[config.mk]
export PLATFORM = asap7
export DESIGN_NAME = prefix_subtractor_pipe
export DESIGN_NICKNAME = d
export VERILOG_FILES = /design/src/rtl/prefix_subtractor_pipe.sv
export SDC_FILE = /design/constraint.sdc
export NUM_CORES = 1
export LEC_CHECK = 0
export BUFFER_PORTS_ARGS = -buffer_cell BUFx2_ASAP7_75t_R
export CAP_MARGIN = 20
export CORE_MARGIN = 2.5
export CORE_UTILIZATION = 64
export CORNER = BC
export DETAILED_ROUTE_END_ITERATION = 7
export PLACE_DENSITY = 0.91
export SLEW_MARGIN = 25
export SYNTH_ARGS = -nofsm -noshare
export SYNTH_HDL_FRONTEND = slang
export SYNTH_SLANG_ARGS = --single-unit
[constraint.sdc]
# times in ps, capacitances in fF
create_clock -name clk -period 416 [get_ports clk]
set_input_delay 20.8 -clock clk [delete_from_list [all_inputs] [get_ports clk]]
set_output_delay 20.8 -clock clk [all_outputs]
set_load 2 [all_outputs]
[src/rtl/prefix_subtractor_pipe.sv]
// Two-stage pipelined subtractor: diff = a - b - borrow_in.
// The subtraction runs as a + ~b + ~borrow_in on a Kogge-Stone prefix network.
// The first SPLIT prefix levels run before the stage-1 register and the rest
// run after it. Both stages use valid/ready handshakes. Result fields only
// load when a valid beat moves into them, so they hold steady while idle.
module prefix_subtractor_pipe #(
    parameter int WIDTH = 32,
    parameter int SPLIT = $clog2(WIDTH) / 2
) (
    input  logic             clk,
    input  logic             rst_n,
    input  logic             in_valid,
    output logic             in_ready,
    input  logic [WIDTH-1:0] a,
    input  logic [WIDTH-1:0] b,
    input  logic             borrow_in,
    output logic             out_valid,
    input  logic             out_ready,
    output logic [WIDTH-1:0] diff,
    output logic             borrow_out,
    output logic             overflow,
    output logic             zero
);

    localparam int LEVELS = $clog2(WIDTH);

    // Applies prefix levels lo..hi-1 to a (G,P) vector and returns {G, P}.
    // Bits are walked from the top down, so each update still reads the
    // previous level's value at i - 2^k.
    function automatic logic [2*WIDTH-1:0] ks_levels(
        input logic [WIDTH-1:0] g_in,
        input logic [WIDTH-1:0] p_in,
        input int               lo,
        input int               hi
    );
        logic [WIDTH-1:0] g;
        logic [WIDTH-1:0] p;
        g = g_in;
        p = p_in;
        for (int k = lo; k < hi; k++) begin
            for (int i = WIDTH - 1; i >= (1 << k); i--) begin
                g[i] = g[i] | (p[i] & g[i - (1 << k)]);
                p[i] = p[i] & p[i - (1 << k)];
            end
        end
        return {g, p};
    endfunction

    // ---------------- handshake ----------------
    logic r_s1_valid;
    logic r_out_valid;
    logic w_s1_adv;
    logic w_s2_adv;

    assign w_s2_adv = ~r_out_valid | out_ready;
    assign w_s1_adv = ~r_s1_valid | w_s2_adv;
    assign in_ready = w_s1_adv;

    // ---------------- stage 1 (combinational) ----------------
    logic [WIDTH-1:0] w_bn;
    logic [WIDTH-1:0] w_p0;
    logic [WIDTH-1:0] w_g0;
    logic [WIDTH-1:0] w_g1;
    logic [WIDTH-1:0] w_p1;

    assign w_bn = ~b;
    assign w_p0 = a ^ w_bn;
    assign w_g0 = a & w_bn;
    assign {w_g1, w_p1} = ks_levels(w_g0, w_p0, 0, SPLIT);

    // ---------------- stage-1 registers ----------------
    logic [WIDTH-1:0] r_s1_p;   // per-bit propagate, needed for the sum bits
    logic [WIDTH-1:0] r_s1_g;   // partial group generate
    logic [WIDTH-1:0] r_s1_gp;  // partial group propagate
    logic             r_s1_c0;
    logic             r_s1_amsb;
    logic             r_s1_bmsb;

    // Stage-1 valid: refilled whenever stage 1 can advance.
    always_ff @(posedge clk or negedge rst_n) begin
        if (!rst_n) r_s1_valid <= 1'b0;
        else if (w_s1_adv) r_s1_valid <= in_valid;
    end

    // Stage-1 data: captured only for a real input transfer.
    always_ff @(posedge clk or negedge rst_n) begin
        if (!rst_n) begin
            r_s1_p    <= '0;
            r_s1_g    <= '0;
            r_s1_gp   <= '0;
            r_s1_c0   <= 1'b0;
            r_s1_amsb <= 1'b0;
            r_s1_bmsb <= 1'b0;
        end else if (w_s1_adv && in_valid) begin
            r_s1_p    <= w_p0;
            r_s1_g    <= w_g1;
            r_s1_gp   <= w_p1;
            r_s1_c0   <= ~borrow_in;
            r_s1_amsb <= a[WIDTH-1];
            r_s1_bmsb <= b[WIDTH-1];
        end
    end

    // ---------------- stage 2 (combinational) ----------------
    logic [WIDTH-1:0] w_g2;
    logic [WIDTH-1:0] w_p2;
    logic [WIDTH:0]   w_c;
    logic [WIDTH-1:0] w_diff;
    logic             w_borrow;
    logic             w_ovf;
    logic             w_zero;

    assign {w_g2, w_p2} = ks_levels(r_s1_g, r_s1_gp, SPLIT, LEVELS);

    // c_i = G[i-1:0] | P[i-1:0] & c_0, with c_0 = ~borrow_in.
    assign w_c      = {w_g2 | (w_p2 & {WIDTH{r_s1_c0}}), r_s1_c0};
    assign w_diff   = r_s1_p ^ w_c[WIDTH-1:0];
    assign w_borrow = ~w_c[WIDTH];
    assign w_ovf    = (r_s1_amsb ^ r_s1_bmsb) & (w_diff[WIDTH-1] ^ r_s1_amsb);
    assign w_zero   = ~|w_diff;

    // ---------------- output registers ----------------
    logic [WIDTH-1:0] r_diff;
    logic             r_borrow;
    logic             r_ovf;
    logic             r_zero;

    // Output valid: follows stage 1 whenever the output stage can advance.
    always_ff @(posedge clk or negedge rst_n) begin
        if (!rst_n) r_out_valid <= 1'b0;
        else if (w_s2_adv) r_out_valid <= r_s1_valid;
    end

    // Result fields: load only with a valid beat, otherwise hold.
    always_ff @(posedge clk or negedge rst_n) begin
        if (!rst_n) begin
            r_diff   <= '0;
            r_borrow <= 1'b0;
            r_ovf    <= 1'b0;
            r_zero   <= 1'b0;
        end else if (w_s2_adv && r_s1_valid) begin
            r_diff   <= w_diff;
            r_borrow <= w_borrow;
            r_ovf    <= w_ovf;
            r_zero   <= w_zero;
        end
    end

    assign out_valid  = r_out_valid;
    assign diff       = r_diff;
    assign borrow_out = r_borrow;
    assign overflow   = r_ovf;
    assign zero       = r_zero;

endmodule

==> results.cfg, run 1 <==
[status]
run_status = finished clean

[place]
placed_area_um2 = 128.5
place_congestion = 0.5708
dp_hpwl_um = 1849
dp_slack_ps = 158.8
portBuffers = 105

[sta]
period_share = 0.6708
finalSetupViolCount = 0
finClkSkew_ps = 4.050
period_needed_ps = 279.1
hold_viol = 0
fmaxAchievable_mhz = 3583
finalWorstSetupSlack_ps = 136.9
grt_setup_unrepaired = false
slew_violations = 0
worst_pin_slew_ps = 219.9
slew_headroom = 0.3128
timing.setup.tns_ps = 0

[routing]
drtAntennaViolNets = 0
drtPass1Iterations = 4
initialDrtViolationCount = 244
post_drt_wl_per_cell_um = 2.088
post-route-drc-count = 0
wl_um = 2568
viasPerCell = 6.972
num_vias = 8576

[pwr]
internal_power_uw = 1123
peakVddDrop_mv = 3.789
seqPwrFrac = 0.357
p_clk_frac = 0.289
p_sw_frac = 0.3314
finalPower_uw = 1680
power_leakage_uw = 0.07278
p_comb_frac = 0.354
p_per_area_nw_per_um2 = 11910
power_switching_uw = 556.7

[clock_tree]
clockBufferDepth = 2
path_clk_slew_ps = 12
cts_sinks = 135
cts_buffers = 17
cts_setup_buffers = 0
htreeDepth = 4
ctsRootBufferMaster = BUFx4
clock_latency_ps = 62
cts_tree = done

[setup_path]
end_kind = register
slowest_delay_ps = 86
slowest_stage = NAND2x2
cp_max_fo = 59
cp.required_ps = 464
critical_path_arrival_ps = 327
critPathLaunchType = register
path_cells = OR3x1 > NAND2x2 > OA31x2 > BUFx2
path_class = register to register

[layout]
fin_area_um2 = 141.1
area_delta_synth_final_pct = 24.08
layout-drive-gt1-share = 0.4162
fin_nets = 1190
n_antenna_cell = 0

[grt]
grt_max_degree = 71
grt_pass1_wl_um = 3992
grt.total_usage = 0.09081
grt_pass1_vias = 7832
overflow = 0

[logic_synthesis]
synth-seq-cells = 135
synthAdderAreaFrac = 0.03462
synth_comb_area_leader = compound AO/OA/AOI/OAI gates
synthCells = 781
synth_xor_area_frac = 0.08924
yosysSeqAreaShare = 0.4501
synthesis.area_um2 = 113.7
avgSynthCellArea_um2 = 0.1456
synth.distinct_cells = 33
ys_warn_count = 1
synth_compound_gate_area_share = 0.1866
synth-simple-area-share = 0.1769

[hold_path]
hp-class = primary input to asynchronous set/reset pin

[floorplanning]
die_area_um2 = 336.0
die_w_um = 18.33
die_h_um = 18.33
rows = 48
fp.coreArea_um2 = 172.2
pin_count = 106
initial_utilization = 0.6605

[flow_run]
drv_cap = 0
-- final cells by class --
| cell class | count | area [um^2] |
|---|---|---|
| clock buffers | 21 | 4.024 |
| clock inverters | 11 | 0.8748 |
| fillers | 694 | 31.07 |
| inverters | 114 | 4.986 |
| multi-input cells | 504 | 55.48 |
| flip-flops and latches | 135 | 51.18 |
| well taps | 96 | 2.799 |
| tie cells | 135 | 5.905 |
| repair buffers | 214 | 15.85 |
-- cell usage after synthesis --
library cell	count	area [um^2]
DFFASRHQNx1	135	51.18
AND3x1	33	2.887
AND5x1	2	0.2333
OA222x2	3	0.5249
AO31x2	2	0.4666
XOR2x2	2	0.3208
AND2x2	37	3.237
OAI21x1	1	0.1166
BUFx4f	1	0.1166
NAND2x1	58	5.074
INVx1	114	4.986
OAI22x1	1	0.1458
XNOR2x2	58	9.302
NOR3x1	2	0.3208
AND5x2	2	0.5832
AND4x1	5	0.5103
MAJx2	30	3.937
NAND3x1	1	0.1604
AO221x1	10	1.458
AO21x1	61	5.336
OA31x2	9	1.968
XNOR2x1	3	0.5249
OR2x2	8	0.6998
AO32x1	20	2.333
AOI21x1	11	1.283
BUFx6f	1	0.1458
AND3x4	1	0.2041
OR3x1	11	0.9623
OA21x2	64	6.532
NOR2x1	60	5.249
BUFx2	25	1.823
TIEHIx1	1	0.04374
OA211x2	9	1.050
-- power groups by stage --
| stage | clock (uW) | combinational [uW] | sequential (uW) |
|---|---|---|---|
| after global placement | 0 | 555 | 605 |
| after CTS | 485 | 591 | 598 |
| after global routing | 503 | 621 | 603 |
| after floorplan | 0 | 444 | 591 |
| final | 486 | 595 | 599 |
| after detailed placement | 0 | 562 | 605 |
-- flip-flops by register name (all words and copies together) (netlist names) --
signal	count
borrow_out	1
r_s1_gp	31
overflow	1
zero	1
diff	32
r_s1_bmsb	1
r_s1_p	32
r_s1_amsb	1
r_s1_valid	1
r_s1_g	32
r_s1_c0	1
out_valid	1
-- critical path: cells and delay by family, from the launching register on --
family,cells,cell delay (ps)
AND/OR/NAND/NOR,2,127
AO/OA/AOI/OAI,1,52
buffers and inverters,1,14
flip-flops,1,47
-- cell usage in the layout, fill, tap and decap left out, drive strengths merged --
| cell type | synthesis | routed |
|---|---|---|
| BUF | 27 | 235 |
| DFFASRHQN | 135 | 135 |
| TIEHI | 1 | 135 |
| INV | 114 | 125 |
| OA21 | 64 | 64 |
| AO21 | 61 | 61 |
| XNOR2 | 61 | 61 |
| NOR2 | 60 | 60 |
| NAND2 | 58 | 58 |
| AND2 | 37 | 37 |
| AND3 | 34 | 34 |
| MAJ | 30 | 30 |
| AO32 | 20 | 20 |
| OR3 | 11 | 11 |
| AOI21 | 11 | 11 |
| AO221 | 10 | 10 |
| OA211 | 9 | 9 |
| OA31 | 9 | 9 |
| OR2 | 8 | 8 |
| AND4 | 5 | 5 |
| AND5 | 4 | 4 |
| OA222 | 3 | 3 |
| AO31 | 2 | 2 |
| XOR2 | 2 | 2 |
| NOR3 | 2 | 2 |
| NAND3 | 1 | 1 |
| OAI22 | 1 | 1 |
| OAI21 | 1 | 1 |
-- metal layers --
layer | part of all wire | wire length (um) | GRT usage
M5 | 0.043 | 110 | 0.03135
M3 | 0.49 | 1263 | 0.1853
M7 | 0 | 0 | 0
M2 | 0.32 | 819 | 0.1963
M4 | 0.15 | 374 | 0.02984
M6 | 0 | 0 | 0
-- stage by stage --
step,hold WS (ps),cells,utilization
floorplan,3.897,915,-
global placement,38.78,1093,0.7466
detailed placement,39.24,1093,0.7466
CTS,0.08399,1222,0.8161
global route,1.407,1230,0.8195
finish,0.4420,1230,0.8195
-- final timing paths --
| check | cells after the start | to | from | slack (ps) |
|---|---|---|---|---|
| worst min-delay path | 3 | r_s1_g[31] | rst_n | 0.4 |
| worst max register to register | 4 | r_s1_g[11] | r_s1_valid | 137 |
| max in group asynchronous | 4 | r_s1_gp[2] | rst_n | 316 |
| worst min register to register | 1 | r_s1_g[18] | r_s1_g[18] | 41 |
| worst max-delay path | 4 | r_s1_g[11] | r_s1_valid | 137 |
| min in group clk | 4 | r_s1_g[21] | b[21] | 2 |
-- cell families (layout without fill, tap and decap cells) --
family                   Yosys count  after routing
buffers and inverters            141            360
AO/OA/AOI/OAI                    191            191
AND/OR/NAND/NOR                  220            220
flip-flops                       135            135
XOR/XNOR                          63             63
other                              1            135
adder cells (fa/ha/maj)           30             30
-- what timing repair did --
| item | 4_1_cts | 5_1_grt |
|---|---|---|
| endpoints found under the hold margin | 114 | 7 |
| resized for setup | 0 | 0 |
| hold buffers | 97 | 8 |
Note: power is estimated with default switching activity, not from simulation.
==> inputs of run 2 (changes only) <==
--- a/config.mk
+++ b/config.mk
@@ -5,13 +5,14 @@
 export SDC_FILE = /design/constraint.sdc
 export NUM_CORES = 1
 export LEC_CHECK = 0
+export ABC_AREA = 1
 export BUFFER_PORTS_ARGS = -buffer_cell BUFx2_ASAP7_75t_R
 export CAP_MARGIN = 20
 export CORE_MARGIN = 2.5
-export CORE_UTILIZATION = 64
+export CORE_UTILIZATION = 59
 export CORNER = BC
 export DETAILED_ROUTE_END_ITERATION = 7
-export PLACE_DENSITY = 0.91
+export PLACE_DENSITY = 0.85
 export SLEW_MARGIN = 25
 export SYNTH_ARGS = -nofsm -noshare
 export SYNTH_HDL_FRONTEND = slang
==> constraint.sdc (replaced) <==
# times in ps, capacitances in fF
create_clock -name clk -period 275 [get_ports clk]
set_input_delay 13.75 -clock clk [delete_from_list [all_inputs] [get_ports clk]]
set_output_delay 13.75 -clock clk [all_outputs]
set_load 2 [all_outputs]
==> run 2 against run 1 <==
Against the previous run: die area increased by 7.2%; via count increased by 4.1%; maximum frequency increased by 7.0%; sequential cell count is the same; combinational power grew 53%; worst hold slack gained 0.34 ps; area after synthesis up 1.4%; synthesized cell count is 7.9% higher; register-to-register slack got worse by 120 ps; global-route usage shrank 0.11 points; clock power up 78%; utilization shrank 5.8 points; highest routed layer unchanged.
==> results.cfg, run 2 <==
[clock_tree]
ctsRootBufferMaster = BUFx4
cts_setup_buffers = 0
cts_sinks = 135
cts_buffers = 17
htreeDepth = 4
clock_latency_ps = 66
cts.hold.buffers_added = 122
cts_tree = done
path_clk_slew_ps = 11
cts-resized-gates = 0
clockBufferDepth = 2

[sta]
worst_pin_slew_ps = 144.1
timing.setup.tns_ps = 0
period_needed_ps = 260.7
grt_setup_unrepaired = false
slew_violations = 0
fmaxAchievable_mhz = 3835
hold_viol = 0
holdWs_ps = 0.7842
finalWorstSetupSlack_ps = 14.27
period_share = 0.9481
finalSetupViolCount = 0
finClkSkew_ps = 7.921
slew_headroom = 0.5496

[logic_synthesis]
synth_most_common_cell = INVx1
yosysSeqAreaShare = 0.4438
synthCells = 843
synthesis.area_um2 = 115.3
synth_top_area_share = 0.4438
synth.area.top_cells = DFFASRHQNx1, NOR2x1, AO21x1, INVx1, AND2x2
synthTopCellsByCount = INVx1, DFFASRHQNx1, NOR2x1, AO21x1, AND2x2
synth_ff_type = DFFASRHQNx1
yosysTopAreaCell = DFFASRHQNx1
ys_async_sr_fraction = 1.000
synth.distinct_cells = 31
avgSynthCellArea_um2 = 0.1368
ys_warn_count = 1
synth-seq-cells = 135

[setup_path]
cp.required_ps = 322
cp_max_fo = 66
cpMostUsedCell = BUFx2
path_cells = INVx2 > AND3x4 > NOR2x2 > BUFx6f > BUFx3 > AND3x1 > BUFx2 > AO221x1 > BUFx2
slowest_delay_ps = 45
cp_top_family = buffers and inverters
critPathLaunchType = register
end_kind = register
critPathBufInv = 5
path_class = register to register
slowest_stage = DFFASRHQNx1
rrSetupSlack_ps = 14
critical_path_arrival_ps = 307

[layout]
n_fill_cell = 886
final_cell_mix = BUFx2, INVx1, DFFASRHQNx1, TIEHIx1, NOR2x1
mostFrequentLayoutCell = BUFx2
fin_nets = 1282
area_delta_synth_final_pct = 26.65
layout-drive-gt1-share = 0.3434
register_area_um2 = 51.18
n_antenna_cell = 0
fin_area_um2 = 146.0
multi_input_area_um2 = 55.32

[pwr]
p_clk_frac = 0.323
seqPwrFrac = 0.336
internal_power_uw = 1798
p_comb_frac = 0.341
power_switching_uw = 875.3
power_leakage_uw = 0.07052
p_per_area_nw_per_um2 = 18310
p_sw_frac = 0.3274
finalPower_uw = 2674
peakVddDrop_mv = 6.418

[place]
dp_hpwl_um = 2010
portBuffers = 105
dp_slack_ps = 51.38
place_congestion = 0.5784
placed_area_um2 = 130.9

[floorplanning]
rows = 51
die_area_um2 = 360.2
initial_utilization = 0.6011
die_w_um = 18.98
fp.coreArea_um2 = 191.8
die_h_um = 18.98
pin_count = 106

[routing]
drtPass1Iterations = 4
wl_um = 2696
initialDrtViolationCount = 294
m3_length_um = 1260
wl_m4_um = 441
post-route-drc-count = 0
num_vias = 8925
drtAntennaViolNets = 0
m2Wirelength_um = 906
viasPerCell = 6.721
post_drt_wl_per_cell_um = 2.030

[flow_run]
drv_cap = 0

[grt]
grt_max_degree = 67
overflow = 0
grt_pass1_wl_um = 4246
grt.total_usage = 0.08969
grt_pass1_vias = 8160

[status]
run_status = finished clean

[hold_path]
hp-class = primary input to register
run 2: metrics by stage:
stage,instances,util
finish,1328,0.7613
global route,1328,0.7613
CTS,1322,0.7590
detailed placement,1168,0.6822
global placement,1168,0.6822
floorplan,977,-
run 2: area by class of cell:
class                           count  area share
Clock buffer                       29     0.03843
Clock inverter                      3    0.001597
Inverter                          153     0.04602
Multi-Input combinational cell    528      0.3788
Sequential cell                   135      0.3504
Tap cell                          102     0.02037
Tie cell                          135     0.04043
Timing Repair Buffer              243      0.1240
run 2: worst min-delay path: stages:
cell and delay, ps:
BUFx2 10, INVx1 6, NOR2x1 9, NOR2x1 11, AND3x1 12, AO221x1 16
run 2: path summary, 6_finish.rpt:
path / from / end / depth (start not counted)
max in group asynchronous: rst_n / r_s1_g[7] / 6
min reg2reg: borrow_out / borrow_out / 1
min in group asynchronous: rst_n / diff[8] / 6
min: a[22] / r_s1_g[22] / 6
max reg2reg: out_valid / r_s1_g[2] / 9
max: out_valid / r_s1_g[2] / 9
run 2: cells by family (layout without fill, tap and decap cells):
| family | count (synthesis) | count (layout) | share of synthesized area |
|---|---|---|---|
| simple gates | 237 | 237 | 0.1837 |
| compound gates | 233 | 233 | 0.2160 |
| buf+inv | 179 | 428 | 0.07612 |
| flops | 135 | 135 | 0.4438 |
| xor+xnor | 55 | 55 | 0.07662 |
| fa+ha+maj | 3 | 3 | 0.003414 |
| other cells | 1 | 135 | 0.0003793 |
run 2: metal layers:
| metal | GRT usage | share of wire | vias up |
|---|---|---|---|
| M3 | 0.1699 | 0.47 | 806 |
| M7 | 0 | 0 | - |
| M1 | - | - | 3345 |
| M6 | 0 | 0 | 0 |
| M4 | 0.03147 | 0.16 | 72 |
| M5 | 0.02624 | 0.032 | 0 |
| M2 | 0.2118 | 0.34 | 4702 |
run 2: power by group through the flow:
stage          combinational [uW]  clock [uW]  sequential (uW)
2_1_floorplan                 675           0              884
3_3_place_gp                  843           0              907
3_5_place_dp                  855           0              908
4_1_cts                       909         864              897
5_1_grt                       958         891              905
6_report                      912         863              898
==> inputs of run 3 (changes only) <==
--- a/config.mk
+++ b/config.mk
@@ -9,10 +9,11 @@
 export BUFFER_PORTS_ARGS = -buffer_cell BUFx2_ASAP7_75t_R
 export CAP_MARGIN = 20
 export CORE_MARGIN = 2.5
-export CORE_UTILIZATION = 59
+export CORE_UTILIZATION = 64
 export CORNER = BC
 export DETAILED_ROUTE_END_ITERATION = 7
-export PLACE_DENSITY = 0.85
+export PLACE_DENSITY = 0.91
+export RECOVER_POWER = 50
 export SLEW_MARGIN = 25
 export SYNTH_ARGS = -nofsm -noshare
 export SYNTH_HDL_FRONTEND = slang
==> constraint.sdc (replaced) <==
# times in ps, capacitances in fF
create_clock -name clk -period 320 [get_ports clk]
set_input_delay 16 -clock clk [delete_from_list [all_inputs] [get_ports clk]]
set_output_delay 16 -clock clk [all_outputs]
set_load 2 [all_outputs]
==> run 3 against run 2 <==
Against the previous run: non-clock buffer count decreased by 27; utilization increased by 6.8 points; critical path depth unchanged; wire length increased by 0.67%; design area decreased by 1.9%; power decreased by 16%.
==> results.cfg, run 3 (synthesis gave the netlist of run 2 again) <==
[clock_tree]
cts_tree = done
htreeDepth = 4
cts.hold.buffers_added = 103
clockBufferDepth = 2
cts_sinks = 135
cts_buffers = 17
clock_latency_ps = 63
ctsRootBufferMaster = BUFx4
cts_setup_buffers = 0
path_clk_slew_ps = 12
cts-resized-gates = 0

[layout]
layout-drive-gt1-share = 0.3269
n_antenna_cell = 0
area_delta_synth_final_pct = 24.26
final_cell_mix = BUFx2, INVx1, DFFASRHQNx1, TIEHIx1, NOR2x1
fin_nets = 1255
fin_util = 0.8289
mostFrequentLayoutCell = BUFx2

[pwr]
peakVddDrop_mv = 5.207
power_leakage_uw = 0.06860
p_per_area_nw_per_um2 = 15690

[routing]
viasPerCell = 6.931
post-route-drc-count = 0
post_drt_wl_per_cell_um = 2.096
initialDrtViolationCount = 319
drtAntennaViolNets = 0
num_vias = 8976
drtPass1Iterations = 4
wl_um = 2714

[setup_path]
slowest_stage = DFFASRHQNx1
cp_top_family = simple AND/OR/NAND/NOR gates
path_class = register to register
slowest_delay_ps = 43
cp_max_fo = 26
cpMostUsedCell = INVx1
path_cells = INVx1 > AND3x1 > NOR2x2 > BUFx6f > AND2x2 > INVx1 > NOR2x1 > AO221x1 > BUFx2
cp.required_ps = 377
end_kind = register
critPathBufInv = 4
critPathLaunchType = register
critical_path_arrival_ps = 303

[grt]
grt.total_usage = 0.09635
overflow = 0
grt_pass1_wl_um = 4276
grt_pass1_vias = 7968
grt_max_degree = 53

[place]
portBuffers = 105
dp_hpwl_um = 2016
place_congestion = 0.5873

[sta]
finClkSkew_ps = 3.692
slew_violations = 0
timing.setup.tns_ps = 0
worst_pin_slew_ps = 186.7
holdWs_ps = 0.1669
slew_headroom = 0.4166
grt_setup_unrepaired = false
period_share = 0.7708
finalSetupViolCount = 0
hold_viol = 0
fmaxAchievable_mhz = 4054
period_needed_ps = 246.7

[floorplanning]
die_area_um2 = 339.4
rows = 48
die_w_um = 18.42
die_h_um = 18.42
fp.coreArea_um2 = 172.9
pin_count = 106
initial_utilization = 0.6671

[flow_run]
drv_cap = 0

[status]
run_status = finished clean

[hold_path]
hp-class = primary input to register
-- run 3: where the power goes --
part,internal [uW],switching (uW)
logic,380,397
registers,667,105
clock network,446,252
-- run 3: metrics by stage --
stage	std cells	total power [uW]	setup WS, ps	area (um^2)
2_1_floorplan	977	1340	132.9	121.2
3_3_place_gp	1160	1500	99.15	130.5
3_5_place_dp	1160	1514	93.42	130.5
4_1_cts	1295	2244	87.32	143.5
5_1_grt	1295	2311	67.33	143.3
6_report	1295	2248	73.33	143.3
-- run 3: final cells by class --
type,count,area [um^2]
Clock buffer,28,5.161
Clock inverter,4,0.3353
Timing Repair Buffer,216,16.01
Multi-Input combinational cell,528,55.20
Tap cell,96,2.799
Tie cell,135,5.905
Fill cell,661,29.57
Inverter,153,6.707
Sequential cell,135,51.18
-- run 3: worst paths after layout --
kind,start,end,slack [ps],cells past startpoint
min,a[10],r_s1_g[13],0.2,5
max,out_valid,r_s1_g[26],73,9
max in group asynchronous,rst_n,diff[17],238,5
min in group asynchronous,rst_n,r_s1_g[6],24,5
min reg2reg,overflow,overflow,40,1
max reg2reg,out_valid,r_s1_g[26],73,9
-- run 3: tightest hold or removal path, stage by stage --
cell and delay [ps]:
BUFx2 11, INVx1 6, NOR2x1 9, AO21x1 16, AO221x1 16
-- run 3: metal layers --
metal  global-route usage  up-vias  wire, um
M6                      0        0         0
M7                      0        -         0
M3                 0.1807      938      1253
M2                 0.2248     4673       892
M5                0.03065        2        95
M4                0.03704       72       471
M1                      -     3291         -
